<file path="src/rtl/acc_pkg.sv">
// Shared types for the accumulation scheduler: FSM state encoding and vector width.
package acc_pkg;

    localparam int VEC_W = 256;

    typedef enum logic [2:0] {
        ST_IDLE     = 3'd0,
        ST_BIAS     = 3'd1,
        ST_STREAM   = 3'd2,
        ST_DRAIN    = 3'd3,
        ST_WAIT_OUT = 3'd4
    } acc_state_t;

endpackage

</file>
<file path="src/rtl/acc_sched_delay.sv">
// Delay line for the last-beat tag: dout follows din exactly SP_LAT cycles later.
module acc_sched_delay #(
    parameter int SP_LAT = 2
) (
    input  logic clk,
    input  logic rst_n,
    input  logic din,
    output logic dout
);

    logic [SP_LAT-1:0] sr_reg;

    always_ff @(posedge clk or negedge rst_n) begin
        if (!rst_n) sr_reg[0] <= 1'b0;
        else        sr_reg[0] <= din;
    end

    generate
        for (genvar gi = 1; gi < SP_LAT; gi++) begin : g_stage
            always_ff @(posedge clk or negedge rst_n) begin
                if (!rst_n) sr_reg[gi] <= 1'b0;
                else        sr_reg[gi] <= sr_reg[gi-1];
            end
        end
    endgenerate

    assign dout = sr_reg[SP_LAT-1];

endmodule

</file>
<file path="src/rtl/accum_scheduler.sv">
// Sequences bias injection, psum streaming and drain for one output tile.
// Optional performance counters are enabled with ACC_SCHED_PERF_EN.
module accum_scheduler
    import acc_pkg::*;
#(
    parameter int K_W    = 8,
    parameter int N_W    = 8,
    parameter int SP_LAT = 2
) (
    input  logic             clk,
    input  logic             rst_n,
    input  logic             cfg_start,
    input  logic [K_W-1:0]   cfg_k_steps,
    input  logic [N_W-1:0]   cfg_n_out,
    input  logic             cfg_bias_en,
    input  logic             bias_valid,
    output logic             bias_ready,
    input  logic [VEC_W-1:0] bias_data,
    input  logic             pe_valid,
    output logic             pe_ready,
    output logic             oc_valid,
    output logic             oc_bias_en,
    output logic [VEC_W-1:0] oc_bias_data,
    output logic             oc_accum_done,
    input  logic             oc_out_valid,
    output logic             busy,
    output logic             tile_done,
    output logic             cfg_err
`ifdef ACC_SCHED_PERF_EN
    ,
    output logic [31:0]      perf_stall_cnt,
    output logic [31:0]      perf_tile_cyc
`endif
);

    acc_state_t     state_reg;
    logic [K_W-1:0] k_reg;
    logic [K_W-1:0] beat_cnt_reg;
    logic [N_W-1:0] n_reg;
    logic [N_W-1:0] out_cnt_reg;
    logic [N_W-1:0] res_cnt_reg;
    logic           bias_en_reg;
    logic           tile_done_reg;
    logic           cfg_err_reg;

    logic [K_W-1:0] beat_cnt_next;
    logic [N_W-1:0] out_cnt_next;
    logic [N_W-1:0] res_cnt_next;
    logic           last_beat;
    logic           start_ok;
    logic           res_hit;

    assign busy         = (state_reg != ST_IDLE);
    assign pe_ready     = (state_reg == ST_STREAM);
    assign bias_ready   = (state_reg == ST_BIAS) && bias_valid;
    assign oc_bias_en   = bias_ready;
    assign oc_bias_data = oc_bias_en ? bias_data : '0;
    assign oc_valid     = pe_valid && pe_ready;
    assign tile_done    = tile_done_reg;
    assign cfg_err      = cfg_err_reg;

    assign beat_cnt_next = beat_cnt_reg + 1'b1;
    assign out_cnt_next  = out_cnt_reg + 1'b1;
    assign res_cnt_next  = res_cnt_reg + 1'b1;
    assign last_beat     = oc_valid && (beat_cnt_next == k_reg);
    assign start_ok      = cfg_start && (cfg_k_steps != '0) && (cfg_n_out != '0);
    // First term covers results that all arrived before WAIT_OUT was reached.
    assign res_hit       = (res_cnt_reg == n_reg) || (oc_out_valid && (res_cnt_next == n_reg));

    acc_sched_delay #(.SP_LAT(SP_LAT)) u_delay (
        .clk   (clk),
        .rst_n (rst_n),
        .din   (last_beat),
        .dout  (oc_accum_done)
    );

    always_ff @(posedge clk or negedge rst_n) begin
        if (!rst_n) begin
            state_reg     <= ST_IDLE;
            k_reg         <= '0;
            n_reg         <= '0;
            bias_en_reg   <= 1'b0;
            beat_cnt_reg  <= '0;
            out_cnt_reg   <= '0;
            res_cnt_reg   <= '0;
            tile_done_reg <= 1'b0;
            cfg_err_reg   <= 1'b0;
        end else begin
            tile_done_reg <= 1'b0;
            cfg_err_reg   <= 1'b0;
            if (busy && oc_out_valid && (res_cnt_reg != n_reg))
                res_cnt_reg <= res_cnt_next;
            case (state_reg)
                ST_IDLE: begin
                    if (start_ok) begin
                        k_reg       <= cfg_k_steps;
                        n_reg       <= cfg_n_out;
                        bias_en_reg <= cfg_bias_en;
                        state_reg   <= cfg_bias_en ? ST_BIAS : ST_STREAM;
                    end else if (cfg_start) begin
                        cfg_err_reg <= 1'b1;
                    end
                end
                ST_BIAS: begin
                    if (bias_valid) state_reg <= ST_STREAM;
                end
                ST_STREAM: begin
                    if (last_beat) begin
                        beat_cnt_reg <= '0;
                        state_reg    <= ST_DRAIN;
                    end else if (oc_valid) begin
                        beat_cnt_reg <= beat_cnt_next;
                    end
                end
                ST_DRAIN: begin
                    if (oc_accum_done) begin
                        out_cnt_reg <= out_cnt_next;
                        if (out_cnt_next == n_reg) state_reg <= ST_WAIT_OUT;
                        else state_reg <= bias_en_reg ? ST_BIAS : ST_STREAM;
                    end
                end
                ST_WAIT_OUT: begin
                    if (res_hit) begin
                        tile_done_reg <= 1'b1;
                        beat_cnt_reg  <= '0;
                        out_cnt_reg   <= '0;
                        res_cnt_reg   <= '0;
                        state_reg     <= ST_IDLE;
                    end
                end
                default: state_reg <= ST_IDLE;
            endcase
        end
    end

`ifdef ACC_SCHED_PERF_EN
    logic [31:0] stall_cnt_reg;
    logic [31:0] tile_cyc_reg;
    logic        stall_cyc;

    assign stall_cyc = ((state_reg == ST_STREAM) && !pe_valid) ||
                       ((state_reg == ST_BIAS) && !bias_valid);

    always_ff @(posedge clk or negedge rst_n) begin
        if (!rst_n) begin
            stall_cnt_reg <= '0;
            tile_cyc_reg  <= '0;
        end else if ((state_reg == ST_IDLE) && start_ok) begin
            stall_cnt_reg <= '0;
            tile_cyc_reg  <= '0;
        end else begin
            if (busy && (tile_cyc_reg != 32'hFFFF_FFFF))
                tile_cyc_reg <= tile_cyc_reg + 32'd1;
            if (stall_cyc && (stall_cnt_reg != 32'hFFFF_FFFF))
                stall_cnt_reg <= stall_cnt_reg + 32'd1;
        end
    end

    assign perf_stall_cnt = stall_cnt_reg;
    assign perf_tile_cyc  = tile_cyc_reg;
`endif

endmodule

</file>
<file path="config.mk">
export PLATFORM = ihp-sg13g2
export DESIGN_NAME = accum_scheduler
export DESIGN_NICKNAME = d
export VERILOG_FILES = /design/src/rtl/acc_pkg.sv /design/src/rtl/acc_sched_delay.sv /design/src/rtl/accum_scheduler.sv
export SDC_FILE = /design/constraint.sdc
export NUM_CORES = 1
export LEC_CHECK = 0
export BUFFER_PORTS_ARGS = -buffer_cell sg13g2_buf_2
export CORE_AREA = 17 17 169 172
export CTS_BUF_LIST = sg13g2_buf_8 sg13g2_buf_16
export DETAILED_ROUTE_END_ITERATION = 8
export DIE_AREA = 0 0 186 189
export GPL_ROUTABILITY_DRIVEN = 0
export PLACE_DENSITY = 0.78
export SETUP_SLACK_MARGIN = 0.05
export SYNTH_ARGS = -nofsm -noshare
export SYNTH_HDL_FRONTEND = slang
export SYNTH_SLANG_ARGS = --single-unit
</file>
<file path="constraint.sdc">
create_clock -name clk -period 2 [get_ports clk]
set_clock_uncertainty 0.1 [all_clocks]
set_input_delay 0.2 -clock clk [delete_from_list [all_inputs] [get_ports clk]]
set_output_delay 0.2 -clock clk [all_outputs]
set_load 0.05 [all_outputs]
</file>
<file path="ihp-sg13g2_excerpts/config.mk">
# Excerpt of ihp-sg13g2/config.mk
# A value set with ?= is a default, which the design's own settings replace.
export DONT_USE_CELLS += \
sg13g2_lgcp_1 \
sg13g2_sighold \
sg13g2_slgcp_1 \
sg13g2_dfrbp_2
export MIN_ROUTING_LAYER    ?= Metal2
export MAX_ROUTING_LAYER    ?= Metal5
</file>
<file path="ihp-sg13g2_excerpts/tech.lef">
# Excerpt of ihp-sg13g2/lef/sg13g2_tech.lef
LAYER Metal1
  TYPE ROUTING ;
  DIRECTION HORIZONTAL ;
  PITCH 0.42 ;
  WIDTH 0.16 ;
END Metal1
LAYER Metal2
  TYPE ROUTING ;
  DIRECTION VERTICAL ;
  PITCH 0.48 ;
  WIDTH 0.20 ;
END Metal2
LAYER Metal3
  TYPE ROUTING ;
  DIRECTION HORIZONTAL ;
  PITCH 0.42 ;
  WIDTH 0.20 ;
END Metal3
LAYER Metal4
  TYPE ROUTING ;
  DIRECTION VERTICAL ;
  PITCH 0.48 ;
  WIDTH 0.20 ;
END Metal4
LAYER Metal5
  TYPE ROUTING ;
  DIRECTION HORIZONTAL ;
  PITCH 0.42 ;
  WIDTH 0.20 ;
END Metal5
# Excerpt of ihp-sg13g2/lef/sg13g2_stdcell.lef
SITE CoreSite
  CLASS CORE ;
  SIZE 0.48 BY 3.78 ;
END CoreSite
</file>
<file path="ihp-sg13g2_excerpts/setRC.tcl">
# Excerpt of ihp-sg13g2/setRC.tcl
# kohm/um and pF/um, for estimates until the routed wires are extracted.
set_layer_rc -layer Metal2 -resistance 2.53519E-03 -capacitance 1.69121E-04
set_layer_rc -layer Metal3 -resistance 1.54329E-03 -capacitance 1.82832E-04
set_layer_rc -layer Metal4 -resistance 6.31424E-04 -capacitance 1.66454E-04
set_layer_rc -layer Metal5 -resistance 6.84051E-04 -capacitance 8.57431E-05
set_wire_rc -signal -resistance 2.07259E-03 -capacitance 1.73072E-04
set_wire_rc -clock -resistance 2.48603E-03 -capacitance 1.44812E-04
</file>
<file path="ihp-sg13g2_excerpts/cells.lib">
/* Excerpt of the cell library that the flow read, with its values unchanged. Cells: for some kinds
   of gate, the type with the most instances after synthesis (run 1). It also covers part of the
   worst setup path after synthesis (run 1). Some of that path's arcs have their delay table, with
   only the index points near the path's slews and loads. The other tables are samples, cut to their
   first index points. Other cells, attributes and tables are omitted. */
/* ihp-sg13g2/lib/sg13g2_stdcell_typ_1p20V_25C.lib */
library (sg13g2_stdcell_typ_1p20V_25C) {
  delay_model : table_lookup;
  capacitive_load_unit (1,pf);
  leakage_power_unit : "1pW";
  time_unit : "1ns";
  voltage_unit : "1V";
  nom_temperature : 25;
  nom_voltage : 1.2;
  operating_conditions (sg13g2_stdcell_typ_1p20V_25C) {
    process : 1;
    temperature : 25;
    voltage : 1.2;
  }
  power_lut_template (POWER_7x7ds1) {
    variable_1 : input_transition_time;
    variable_2 : total_output_net_capacitance;
  }
  lu_table_template (TIMING_DELAY_7x7ds1) {
    variable_1 : input_net_transition;
    variable_2 : total_output_net_capacitance;
  }
  cell (sg13g2_a21oi_2) {
    area : 14.5152;
    pin (Y) {
      direction : "output";
      function : "!((A1*A2)+B1)";
      timing () {
        related_pin : "A2";
        timing_sense : negative_unate;
        timing_type : combinational;
        cell_rise (TIMING_DELAY_7x7ds1) {
          index_1 ("0.0186, 0.0966, 0.174");
          index_2 ("0.001, 0.0468");
          values ( \
            "0.0509954, 0.185723", \
            "0.0785486, 0.218856", \
            "0.0945351, 0.246691" \
          );
        }
      }
    }
    pin (A1) {
      direction : "input";
      capacitance : 0.00581304;
    }
    pin (A2) {
      direction : "input";
      capacitance : 0.00608028;
    }
    pin (B1) {
      direction : "input";
      capacitance : 0.00564011;
    }
  }
  cell (sg13g2_and2_1) {
    area : 9.072;
    cell_leakage_power : 137.61;
    pin (X) {
      direction : "output";
      function : "(A*B)";
      internal_power () {
        related_pin : "B";
        rise_power (POWER_7x7ds1) {
          index_1 ("0.0186, 0.0966, 0.174");
          index_2 ("0.001, 0.0234, 0.039");
          values ( \
            "0.00794628, 0.00835555, 0.00835794", \
            "0.00769558, 0.00806195, 0.00815991", \
            "0.00764991, 0.00795531, 0.00799066" \
          );
        }
      }
    }
    pin (A) {
      direction : "input";
      capacitance : 0.00254256;
    }
    pin (B) {
      direction : "input";
      capacitance : 0.00253612;
    }
  }
  cell (sg13g2_and4_1) {
    area : 14.5152;
    pin (X) {
      direction : "output";
      function : "(A*B*C*D)";
      timing () {
        related_pin : "C";
        timing_sense : positive_unate;
        timing_type : combinational;
        cell_rise (TIMING_DELAY_7x7ds1) {
          index_1 ("0.0186, 0.0966");
          index_2 ("0.001, 0.0234, 0.039");
          values ( \
            "0.135677, 0.218892, 0.264012", \
            "0.163985, 0.247489, 0.292928" \
          );
        }
      }
    }
    pin (A) {
      direction : "input";
      capacitance : 0.00236977;
    }
    pin (B) {
      direction : "input";
      capacitance : 0.00249579;
    }
    pin (C) {
      direction : "input";
      capacitance : 0.00249119;
    }
    pin (D) {
      direction : "input";
      capacitance : 0.00249915;
    }
  }
  cell (sg13g2_buf_1) {
    area : 7.2576;
    cell_leakage_power : 110.317;
    pin (X) {
      direction : "output";
      function : "A";
    }
    pin (A) {
      direction : "input";
      capacitance : 0.00226339;
    }
  }
  cell (sg13g2_buf_8) {
    area : 23.5872;
    pin (X) {
      direction : "output";
      function : "A";
      timing () {
        related_pin : "A";
        timing_sense : positive_unate;
        timing_type : combinational;
        cell_rise (TIMING_DELAY_7x7ds1) {
          index_1 ("0.0186, 0.0966, 0.174");
          index_2 ("0.001, 0.1872, 0.312");
          values ( \
            "0.0558704, 0.128711, 0.172578", \
            "0.0936785, 0.167695, 0.211413", \
            "0.118276, 0.194256, 0.23788" \
          );
        }
      }
    }
    pin (A) {
      direction : "input";
      capacitance : 0.00856578;
    }
  }
  cell (sg13g2_dfrbpq_1) {
    area : 48.9888;
    cell_leakage_power : 510.516;
    pin (Q) {
      direction : "output";
      function : "IQ";
      timing () {
        related_pin : "CLK";
        timing_sense : non_unate;
        timing_type : rising_edge;
        cell_rise (TIMING_DELAY_7x7ds1) {
          index_1 ("0.0186, 0.0966");
          index_2 ("0.001, 0.0234, 0.039");
          values ( \
            "0.156312, 0.221556, 0.264872", \
            "0.193883, 0.259702, 0.303134" \
          );
        }
      }
    }
    pin (CLK) {
      direction : "input";
      capacitance : 0.00276968;
    }
    pin (D) {
      direction : "input";
      capacitance : 0.00141962;
    }
    pin (RESET_B) {
      direction : "input";
      capacitance : 0.00508666;
    }
    ff (IQ,IQN) {
      clear : "RESET_B'";
      clocked_on : "CLK";
      next_state : "D";
    }
  }
  cell (sg13g2_nor3_1) {
    area : 9.072;
    pin (Y) {
      direction : "output";
      function : "!(A+B+C)";
      timing () {
        related_pin : "A";
        timing_sense : negative_unate;
        timing_type : combinational;
        cell_fall (TIMING_DELAY_7x7ds1) {
          index_1 ("0.0186, 0.0966");
          index_2 ("0.001, 0.0234, 0.039");
          values ( \
            "0.0278029, 0.0786997, 0.112268", \
            "0.0590057, 0.125673, 0.161481" \
          );
        }
      }
    }
    pin (A) {
      direction : "input";
      capacitance : 0.00301098;
    }
    pin (B) {
      direction : "input";
      capacitance : 0.00302226;
    }
    pin (C) {
      direction : "input";
      capacitance : 0.00289876;
    }
  }
  cell (sg13g2_o21ai_1) {
    area : 9.072;
    cell_leakage_power : 126.64;
    pin (Y) {
      direction : "output";
      function : "!((A1+A2)*B1)";
      timing () {
        related_pin : "A2";
        timing_sense : negative_unate;
        timing_type : combinational;
        cell_fall (TIMING_DELAY_7x7ds1) {
          index_1 ("0.0186, 0.0966, 0.174");
          index_2 ("0.001, 0.0234");
          values ( \
            "0.0393224, 0.133673", \
            "0.0625656, 0.168741", \
            "0.0752713, 0.197652" \
          );
        }
      }
    }
    pin (A1) {
      direction : "input";
      capacitance : 0.00337155;
    }
    pin (A2) {
      direction : "input";
      capacitance : 0.0033406;
    }
    pin (B1) {
      direction : "input";
      capacitance : 0.00320963;
    }
  }
  cell (sg13g2_or4_1) {
    area : 14.5152;
    pin (X) {
      direction : "output";
      function : "(A+B+C+D)";
      timing () {
        related_pin : "A";
        timing_sense : positive_unate;
        timing_type : combinational;
        cell_fall (TIMING_DELAY_7x7ds1) {
          index_1 ("0.0186, 0.0966, 0.174");
          index_2 ("0.001, 0.0234");
          values ( \
            "0.186325, 0.273292", \
            "0.21251, 0.299456", \
            "0.231399, 0.318971" \
          );
        }
      }
    }
    pin (A) {
      direction : "input";
      capacitance : 0.00258785;
    }
    pin (B) {
      direction : "input";
      capacitance : 0.00249715;
    }
    pin (C) {
      direction : "input";
      capacitance : 0.00246439;
    }
    pin (D) {
      direction : "input";
      capacitance : 0.00238229;
    }
  }
}
</file>
* Use of the excerpt's cells after synthesis (run 1) *
instances and area
  cell type                      number  total area (um2)
  and2_1                         265     2404.1
  dfrbpq_1                       48      2351.5
  buf_1                          37      268.5
  o21ai_1                        31      281.2
  nor3_1                         20      181.4
  buf_8                          10      235.9
  and4_1                         3       43.5
  or4_1                          3       43.5
  a21oi_2                        1       14.5
  types not in the excerpt (29)  227     2505.6
  total                          645     8329.9

* Slew, load and delay along the worst setup path after synthesis (run 1) *
OpenSTA, ideal clock, no wires.

launch
  path kind = register to register
  launch clock arrival = 0.0000 ns

arc by arc
  cell type  timing arc  edges       slew at the input (ns)  load (pF)  cell delay (ns)
  dfrbpq_1   CLK->Q      rise->rise  0.0000                  0.0173     0.1948
  buf_16     A->X        rise->rise  0.0798                  0.0260     0.0905
  and4_1     C->X        rise->rise  0.0233                  0.0087     0.1660
  buf_8      A->X        rise->rise  0.0606                  0.0196     0.0836
  and4_1     C->X        rise->rise  0.0253                  0.0030     0.1454
  nor3_1     A->Y        rise->fall  0.0399                  0.0026     0.0402
  or4_1      A->X        fall->fall  0.0380                  0.0088     0.2233
  a21oi_2    A2->Y       fall->rise  0.0608                  0.0087     0.0891
  buf_8      A->X        rise->rise  0.0716                  0.0364     0.0955
  or2_1      B->X        rise->rise  0.0337                  0.0087     0.0814
  buf_8      A->X        rise->rise  0.0469                  0.0212     0.0775
  o21ai_1    A2->Y       rise->fall  0.0254                  0.0014     0.0432

at the end point
  arrival time = 1.3307 ns
  required time = 1.7770 ns
  path slack = 0.4464 ns

==> results of run 1 <==
-- cell type report --
class | count | area, um^2
fill | 1376 | 9663
clock buffer | 9 | 212.3
inverter | 21 | 128.8
sequential | 48 | 2351
multi-input combinational | 513 | 5126
timing repair buffer | 612 | 5452
-- routing by layer --
layer / vias to the layer above / track usage [%] / routed length, um
Metal5: - / 0.1822 / 123
Metal4: 4 / 1.411 / 2767
Metal3: 261 / 24.02 / 19420
Metal2: 3123 / 37.15 / 21230
Metal1: 3227 / - / -
-- report_power, final --
part / total (mW) / internal, mW / switching (mW)
combinational: 3.76 / 1.40 / 2.36
clock: 0.557 / 0.330 / 0.226
sequential: 2.08 / 1.78 / 0.298
total: 6.40 / 3.51 / 2.89
-- placed cells by master (no fill, tap or decap), types with 6 or more instances in the layout --
| cell type | synthesis | routed |
|---|---|---|
| sg13g2_buf_2 | 8 | 544 |
| sg13g2_and2_1 | 265 | 265 |
| sg13g2_buf_1 | 37 | 66 |
| sg13g2_dfrbpq_1 | 48 | 48 |
| sg13g2_o21ai_1 | 31 | 31 |
| sg13g2_nand2_1 | 23 | 23 |
| sg13g2_nor2_1 | 21 | 21 |
| sg13g2_nor3_1 | 20 | 20 |
| sg13g2_inv_1 | 19 | 19 |
| sg13g2_mux2_1 | 19 | 19 |
| sg13g2_xnor2_1 | 18 | 18 |
| sg13g2_nand3_1 | 16 | 16 |
| sg13g2_xor2_1 | 13 | 13 |
| sg13g2_a21oi_1 | 13 | 13 |
| sg13g2_a221oi_1 | 10 | 10 |
| sg13g2_nor2b_1 | 10 | 10 |
| sg13g2_buf_8 | 10 | 10 |
| sg13g2_and3_1 | 9 | 9 |
| sg13g2_nand4_1 | 8 | 8 |
| sg13g2_nor4_1 | 8 | 8 |
| sg13g2_nand2b_1 | 6 | 6 |
-- through the flow --
stage | power (mW) | cells | instance area, um^2
3_5_place_dp | 5.821 | 1194 | 13060
5_1_grt | 6.716 | 1203 | 13270
2_1_floorplan | 4.856 | 645 | 8330
3_3_place_gp | 5.771 | 1194 | 13060
6_report | 6.401 | 1203 | 13270
4_1_cts | 6.389 | 1203 | 13270
-- synth_stat cells, types with 2 or more instances --
| cell | instances | area share (%) |
|---|---|---|
| sg13g2_nand2_1 | 23 | 2.0 |
| sg13g2_xnor2_1 | 18 | 3.1 |
| sg13g2_a21oi_1 | 13 | 1.4 |
| sg13g2_dfrbpq_1 | 48 | 28 |
| sg13g2_nand2b_1 | 6 | 0.65 |
| sg13g2_nor4_1 | 8 | 1.0 |
| sg13g2_buf_2 | 8 | 0.87 |
| sg13g2_buf_1 | 37 | 3.2 |
| sg13g2_a221oi_1 | 10 | 1.7 |
| sg13g2_nand3b_1 | 3 | 0.46 |
| sg13g2_o21ai_1 | 31 | 3.4 |
| sg13g2_or2_1 | 3 | 0.33 |
| sg13g2_or3_1 | 2 | 0.30 |
| sg13g2_or4_2 | 2 | 0.39 |
| sg13g2_nor2b_1 | 10 | 1.1 |
| sg13g2_or4_1 | 3 | 0.52 |
| sg13g2_mux2_1 | 19 | 4.1 |
| sg13g2_buf_8 | 10 | 2.8 |
| sg13g2_nor2_1 | 21 | 1.8 |
| sg13g2_xor2_1 | 13 | 2.3 |
| sg13g2_nand4_1 | 8 | 1.0 |
| sg13g2_inv_1 | 19 | 1.2 |
| sg13g2_and3_1 | 9 | 1.4 |
| sg13g2_nand3_1 | 16 | 1.7 |
| sg13g2_and4_1 | 3 | 0.52 |
| sg13g2_nor3_1 | 20 | 2.2 |
| sg13g2_buf_4 | 7 | 1.2 |
| sg13g2_and2_1 | 265 | 29 |
-- kinds of logic after synthesis --
group | after synthesis | share of synthesized area (%)
and+or+nand+nor | 405 | 44.76
buffers and inverters | 84 | 10.24
AOI/OAI and AO/OA | 57 | 6.992
DFF | 48 | 28.23
xor gates and xnor gates | 31 | 5.402
muxes | 20 | 4.378
-- worst min-delay path by stage --
| stage | from | to | slack [ns] | cells after the start |
|---|---|---|---|---|
| floorplan | u_delay.sr_reg[0] | u_delay.dout | 0.08 | 0 |
| global route | u_delay.sr_reg[0] | u_delay.dout | 0.1 | 0 |
| global placement | u_delay.sr_reg[0] | u_delay.dout | 0.09 | 0 |
| finish | u_delay.sr_reg[0] | u_delay.dout | 0.09 | 0 |
| detailed placement | u_delay.sr_reg[0] | u_delay.dout | 0.08 | 0 |
| CTS | cfg_start | cfg_err | 0.08 | 3 |
==> results.json, run 1 <==
{
  "critical_path.reg2reg.endpoint": "beat_cnt_reg[4]",
  "timing.critical_path.buf_inv": 5,
  "unrepaired_setup_endpoints_after_global_routing": "no",
  "wl_per_cell_um": 36.20,
  "slew_worst_pin_ns": 0.3305,
  "final_antenna_diode_count": 0,
  "category_of_the_worst_setup_path_launch_point": "flop",
  "cts_tree": "built",
  "r2r_start": "res_cnt_reg[2]",
  "fp.coreArea_um2": 22930,
  "start_util_pct": 36.32,
  "period_minus_slack_ns": 1.769,
  "outcome": "complete, no violations",
  "post_synth.cell_area_avg_um2": 12.91,
  "post_cts_hold_buffer_count": 0,
  "pin_count": 543,
  "numPortBuffers": 542,
  "placementRows": 40,
  "route.detailed.drc": 0,
  "fanout_violations": 0,
  "netlist-cell-type-count": 38,
  "dp_worst_setup_slack_ns": 0.3243,
  "worst_setup_endpoint": "oc_bias_data[211]",
  "critPathMaxStageDelay_ns": 0.24,
  "cts_made_buffers": 9,
  "dp_hpwl_um": 40080,
  "synth.cell_area_um2": 8330,
  "critical_path.top_delay_family": "buffers and inverters",
  "drive_above_1_share_pct": 46.88,
  "htree_levels": 3,
  "num_vias": 6615,
  "synth_seq_cells": 48,
  "ir_worst_vdd_v": 0.009100,
  "grt_pass1_wl_um": 57170,
  "dieHeight_um": 189,
  "tns_ns": 0,
  "globalRoute.totalOverflow": 0,
  "cts_root_buffer": "sg13g2_buf_8",
  "cap_viol_max_count": 0,
  "worst_path_max_delay_cell": "sg13g2_dfrbpq_1",
  "post-route-period-util_pct": 88.44,
  "hold_path_class": "flop to flop",
  "drt_pass1_iterations": 4,
  "postRouteAntennaNets": 0,
  "setup_viol_count_final": 0,
  "worstPathArrival_ns": 1.47,
  "clk_pin_slew_worst_paths_ns": 0.03,
  "tap-cell-count": 0,
  "clock_latency_at_the_later_pin_of_the_worst_skew_pair_ns": 0.17,
  "route.final.wire_length_um": 43540,
  "power_density_nw_per_um2": 482.3,
  "clock.fmax_ghz": 0.5654,
  "die_area_um2": 35150,
  "critical_path.startpoint": "state_reg[1]",
  "final_hold_viol_count": 0,
  "sequence_of_cells_on_the_critical_path": "nor3_1, buf_4, buf_1, buf_2, buf_1, and2_1, buf_2",
  "total_leakage_power_nw": 687.5,
  "critical_path_depth": 7,
  "report.final.slew_viol_count": 0,
  "clock_tree.buffer_depth": 2,
  "drt-vias-per-instance": 5.499,
  "areaGrowthSynthToFinish_pct": 59.31,
  "nNetsFinal": 1484,
  "yosysWarningCount": 1,
  "cts.repair.resized": 0,
  "ys.flop_type": "sg13g2_dfrbpq_1",
  "timing.reg2reg.worst_path_depth": 7,
  "data_required_critical_path_ns": 1.70,
  "cts_post_setup_buffers_inserted": 0,
  "grt_util_overall_pct": 15.36,
  "grt_antenna_before_repair": 0,
  "final_critical_path_setup_slack_ns": 0.2312,
  "worst-r2r-setup-slack_ns": 0.30,
  "die_width_um": 186,
  "grt_max_degree": 9,
  "cp-end-kind": "output port",
  "postSynthNetCount": 924,
  "critical_path_peak_fanout": 8,
  "number_of_global_route_vias_before_repair": 6261,
  "postLayoutCoreUtil_pct": 57.86,
  "max_slew_margin_pct": 86.82,
  "synth-seq-area-share_pct": 28.23,
  "netlist_instances": 645,
  "cts.sinks": 48,
  "criticalPathCategory": "flop to output port",
  "worst_hold_slack_across_all_endpoints_ns": 0.08977,
  "dr.first_iter.drc_count": 435
}
Power figures use the tool's default switching activity.
==> run 2, diff against run 1 <==
--- a/config.mk
+++ b/config.mk
@@ -6,12 +6,15 @@
 export NUM_CORES = 1
 export LEC_CHECK = 0
 export BUFFER_PORTS_ARGS = -buffer_cell sg13g2_buf_2
-export CORE_AREA = 17 17 169 172
+export CELL_PAD_IN_SITES_DETAIL_PLACEMENT = 1
+export CELL_PAD_IN_SITES_GLOBAL_PLACEMENT = 2
+export CORE_ASPECT_RATIO = 1.2
+export CORE_MARGIN = 17
+export CORE_UTILIZATION = 19
 export CTS_BUF_LIST = sg13g2_buf_8 sg13g2_buf_16
 export DETAILED_ROUTE_END_ITERATION = 8
-export DIE_AREA = 0 0 186 189
 export GPL_ROUTABILITY_DRIVEN = 0
-export PLACE_DENSITY = 0.78
+export PLACE_DENSITY_LB_ADDON = 0.1
 export SETUP_SLACK_MARGIN = 0.05
 export SYNTH_ARGS = -nofsm -noshare
 export SYNTH_HDL_FRONTEND = slang
==> results.json, run 2 (synthesis gave the netlist of run 1 again) <==
{
  "numPortBuffers": 542,
  "grt_antenna_before_repair": 0,
  "number_of_global_route_vias_before_repair": 6377,
  "grt_pass1_wl_um": 68780,
  "start_util_pct": 19.27,
  "dp_hpwl_um": 48690,
  "clock_latency_at_the_later_pin_of_the_worst_skew_pair_ns": 0.18,
  "num_vias": 6527,
  "power_frac_clock_pct": 8.8,
  "combPwrFrac_pct": 59.4,
  "die_width_um": 225.1,
  "final_critical_path_setup_slack_ns": 0.2753,
  "cp-end-kind": "flop",
  "globalRoute.totalOverflow": 0,
  "max_slew_margin_pct": 87.61,
  "pin_count": 543,
  "hold_path_class": "primary input to flop",
  "critical_path_peak_fanout": 7,
  "drt_pass1_iterations": 4,
  "routedLengthmetal2_um": 25960,
  "grt_util_overall_pct": 11.36,
  "criticalPathCategory": "flop to flop",
  "multiInputGateArea_um2": 5133,
  "cap_viol_max_count": 0,
  "worstPathArrival_ns": 1.69,
  "report.final.slew_viol_count": 0,
  "cts_root_buffer": "sg13g2_buf_8",
  "pwr-share-seq_pct": 31.7,
  "nNetsFinal": 1488,
  "final-seq-area_um2": 2351,
  "dieHeight_um": 263.4,
  "post-route-period-util_pct": 86.23,
  "grt_max_degree": 9,
  "category_of_the_worst_setup_path_launch_point": "flop",
  "amount_of_wire_on_metal4_after_detailed_routing_um": 1764,
  "unrepaired_setup_endpoints_after_global_routing": "no",
  "power.net_switching_mw": 3.011,
  "htree_levels": 3,
  "wl_per_cell_um": 43.75,
  "cts.repair.resized": 0,
  "dr.first_iter.drc_count": 404,
  "layout_commonest_cell": "sg13g2_buf_2",
  "drt-vias-per-instance": 5.408,
  "postRouteAntennaNets": 0,
  "slew_worst_pin_ns": 0.3107,
  "die_area_um2": 59300,
  "swShare_pct": 45.83,
  "dp_worst_setup_slack_ns": 0.2385,
  "tap-cell-count": 0,
  "cts_tree": "built",
  "setup_viol_count_final": 0,
  "placementRows": 60,
  "clk_pin_slew_worst_paths_ns": 0.03,
  "layout.cells.most_common_list": "555 x sg13g2_buf_2, 265 x sg13g2_and2_1, 57 x sg13g2_buf_1",
  "ir_worst_vdd_v": 0.01404,
  "clock_tree.buffer_depth": 2,
  "total_leakage_power_nw": 1824,
  "areaGrowthSynthToFinish_pct": 60.49,
  "fp.coreArea_um2": 43220,
  "intPower_mw": 3.557,
  "fill_count": 3401,
  "tns_ns": 0,
  "route.final.wire_length_um": 52810,
  "fanout_violations": 0,
  "final_hold_viol_count": 0,
  "metal3_wire_length_um": 24720,
  "period_minus_slack_ns": 1.725,
  "cts.sinks": 48,
  "outcome": "complete, no violations",
  "cts_post_setup_buffers_inserted": 0,
  "final_antenna_diode_count": 0,
  "route.detailed.drc": 0,
  "cts_made_buffers": 9,
  "clock.fmax_ghz": 0.5798,
  "power_density_nw_per_um2": 491.5,
  "data_required_critical_path_ns": 1.97,
  "post_cts_hold_buffer_count": 0,
  "drive_above_1_share_pct": 47.89
}
[run 2: changes by cell type in the layout (fill, tap and decap cells not counted), sizes merged]
cell,previous run,this run
buf,621,625
[run 2: worst paths after layout]
kind	startpoint	endpoint	slack, ns	cells past startpoint
worst max-delay path	res_cnt_reg[2]	res_cnt_reg[7]	0.28	8
worst min register to register	u_delay.sr_reg[0]	u_delay.dout	0.09	0
min in group asynchronous	rst_n	beat_cnt_reg[3]	0.17	1
worst min-delay path	cfg_start	cfg_err	0.09	3
worst max register to register	res_cnt_reg[2]	res_cnt_reg[7]	0.28	8
max in group asynchronous	rst_n	out_cnt_reg[6]	1.18	3
[run 2: final cells by class]
class,count,area share (%)
clock buffer,9,1.588
inverter,21,0.9636
multi-input combinational,513,38.40
sequential,48,17.59
timing repair buffer,616,41.46
[run 2: power by group through the flow]
| stage | clock network (mW) | registers [mW] | logic (mW) |
|---|---|---|---|
| 6_report | 0.579 | 2.09 | 3.91 |
| 3_5_place_dp | 0 | 2.11 | 3.90 |
| 2_1_floorplan | 0 | 1.92 | 2.93 |
| 5_1_grt | 0.633 | 2.14 | 4.16 |
| 4_1_cts | 0.595 | 2.10 | 3.91 |
| 3_3_place_gp | 0 | 2.10 | 3.95 |
[run 2: layer usage]
| layer | vias up | part of all wire (%) | track usage [%] |
|---|---|---|---|
| Metal5 | - | 0.67 | 0.1922 |
| Metal4 | 14 | 3.3 | 0.4160 |
| Metal3 | 116 | 47 | 18.48 |
| Metal2 | 3162 | 49 | 27.31 |
| Metal1 | 3235 | - | - |
[run 2: critical path, stage by stage, from the launching register on]
cell and delay [ns]:
sg13g2_dfrbpq_1 0.26, sg13g2_and4_1 0.28, sg13g2_and4_1 0.19, sg13g2_nor3_1 0.05, sg13g2_or4_1 0.23, sg13g2_a21oi_2 0.13
sg13g2_buf_1 0.17, sg13g2_buf_1 0.15, sg13g2_nor2_1 0.05
[run 2: per-stage QoR]
step	total power, mW	hold slack [ns]	std cells	cell area, um^2	utilization [%]
4_1_cts	6.604	0.07718	1207	13360	30.92
6_report	6.570	0.09295	1207	13370	30.93
2_1_floorplan	4.856	0.08358	645	8330	-
3_5_place_dp	6.006	0.08866	1198	13150	30.42
3_3_place_gp	6.054	0.08993	1198	13150	30.42
5_1_grt	6.928	0.08148	1207	13370	30.93
==> run 3, diff against run 2 <==
--- a/config.mk
+++ b/config.mk
@@ -15,6 +15,7 @@
 export DETAILED_ROUTE_END_ITERATION = 8
 export GPL_ROUTABILITY_DRIVEN = 0
 export PLACE_DENSITY_LB_ADDON = 0.1
+export RECOVER_POWER = 100
 export SETUP_SLACK_MARGIN = 0.05
 export SYNTH_ARGS = -nofsm -noshare
 export SYNTH_HDL_FRONTEND = slang
==> results.json, run 3 (synthesis gave the netlist of run 1 again) <==
{
  "post_cts_hold_buffer_count": 0,
  "hold_start": "cfg_start",
  "cts_post_setup_buffers_inserted": 0,
  "grt_antenna_before_repair": 0,
  "cts_made_buffers": 9,
  "post-route-period-util_pct": 89.19,
  "num_vias": 6503,
  "drive_above_1_share_pct": 29.74,
  "drt-vias-per-instance": 5.388,
  "cts.sinks": 48,
  "die_area_um2": 59300,
  "postRouteAntennaNets": 0,
  "cap_viol_max_count": 0,
  "max_slew_margin_pct": 86.36,
  "layout_commonest_cell": "sg13g2_buf_2",
  "numPortBuffers": 542,
  "critical_path.reg2reg.endpoint": "res_cnt_reg[7]",
  "layout.cells.most_common_list": "338 x sg13g2_buf_2, 275 x sg13g2_buf_1, 265 x sg13g2_and2_1",
  "post-layout-total-power_mw": 6.416,
  "final_antenna_diode_count": 0,
  "nNetsFinal": 1488,
  "areaGrowthSynthToFinish_pct": 55.52,
  "tns_ns": 0,
  "fp.coreArea_um2": 43220,
  "tap-cell-count": 0,
  "cts_root_buffer": "sg13g2_buf_8",
  "drt_pass1_iterations": 5,
  "min_to": "cfg_err",
  "setup_viol_count_final": 0,
  "power_density_nw_per_um2": 495.3,
  "r2r_start": "res_cnt_reg[2]",
  "dp_worst_setup_slack_ns": 0.2385,
  "timing.reg2reg.worst_path_depth": 8,
  "total_leakage_power_nw": 1823,
  "dr.first_iter.drc_count": 440,
  "route.final.wire_length_um": 52380,
  "unrepaired_setup_endpoints_after_global_routing": "no",
  "slew_worst_pin_ns": 0.3421,
  "pin_count": 543,
  "start_util_pct": 19.27,
  "grt_pass1_wl_um": 68780,
  "clk_pin_slew_worst_paths_ns": 0.03,
  "criticalPathCategory": "flop to output port",
  "wl_per_cell_um": 43.40,
  "final_hold_viol_count": 0,
  "final-seq-area_um2": 2351,
  "ir_worst_vdd_v": 0.01408,
  "dp_hpwl_um": 48690,
  "route.detailed.drc": 0,
  "number_of_global_route_vias_before_repair": 6377,
  "clock.fmax_ghz": 0.5606,
  "hold_path_class": "primary input to flop",
  "placementRows": 60,
  "critical_path_peak_fanout": 8,
  "cp-end-kind": "output port",
  "final_critical_path_setup_slack_ns": 0.2162,
  "period_minus_slack_ns": 1.784,
  "clock_latency_at_the_later_pin_of_the_worst_skew_pair_ns": 0.18,
  "outcome": "complete, no violations",
  "cts_tree": "built",
  "multiInputGateArea_um2": 5129,
  "worstPathArrival_ns": 1.48,
  "fanout_violations": 0,
  "globalRoute.totalOverflow": 0,
  "grt_util_overall_pct": 11.36,
  "dieHeight_um": 263.4,
  "data_required_critical_path_ns": 1.70,
  "fill_count": 3493,
  "die_width_um": 225.1,
  "cts.repair.resized": 0,
  "category_of_the_worst_setup_path_launch_point": "flop",
  "worst-r2r-setup-slack_ns": 0.28,
  "postLayoutCoreUtil_pct": 29.97,
  "worstHoldPathCells": 3,
  "grt_max_degree": 9,
  "htree_levels": 3,
  "clock_tree.buffer_depth": 2,
  "report.final.slew_viol_count": 0
}
run 3: layer usage:
layer | vias to the layer above | routed length, um | global-route usage (%)
Metal2 | 3127 | 25290 | 27.31
Metal4 | 6 | 2195 | 0.4160
Metal3 | 134 | 24640 | 18.48
Metal5 | - | 253 | 0.1922
Metal1 | 3236 | - | -
run 3: power breakdown:
group | total [mW] | internal, mW | switching, mW
registers | 2.08 | 1.78 | 0.301
logic | 3.75 | 1.31 | 2.44
clock network | 0.577 | 0.331 | 0.245
total | 6.42 | 3.42 | 2.99
run 3: cell type report:
class	count	area share [%]
multi-input combinational	513	39.59
sequential	48	18.15
inverter	21	0.9944
timing repair buffer	616	39.62
clock buffer	9	1.639
run 3: worst max-delay path: stages (launching register included):
cell and delay [ns]:
sg13g2_dfrbpq_1 0.24, sg13g2_nor3_2 0.17, sg13g2_buf_1 0.24, sg13g2_buf_2 0.19, sg13g2_buf_2 0.14, sg13g2_and2_1 0.10
sg13g2_buf_1 0.21
run 3: how the worst max path moves through the flow:
stage                         startpoint           endpoint  slack, ns  cells after the start
final                       state_reg[2]  oc_bias_data[105]       0.22                      6
after global routing        state_reg[2]   oc_bias_data[36]       0.08                      6
after CTS                   state_reg[2]  oc_bias_data[225]       0.16                      6
after detailed placement  res_cnt_reg[1]     res_cnt_reg[7]       0.24                      8
after global placement    res_cnt_reg[2]     res_cnt_reg[6]       0.27                      8
after floorplan           res_cnt_reg[1]    beat_cnt_reg[1]       0.45                     11
run 3: through the flow:
step / instance area (um^2) / std cells / hold WS [ns]
floorplan: 8330 / 645 / 0.08358
detailed placement: 13150 / 1198 / 0.08866
global route: 12950 / 1207 / 0.08148
finish: 12950 / 1207 / 0.09204
CTS: 13360 / 1207 / 0.07718
global placement: 13150 / 1198 / 0.08993
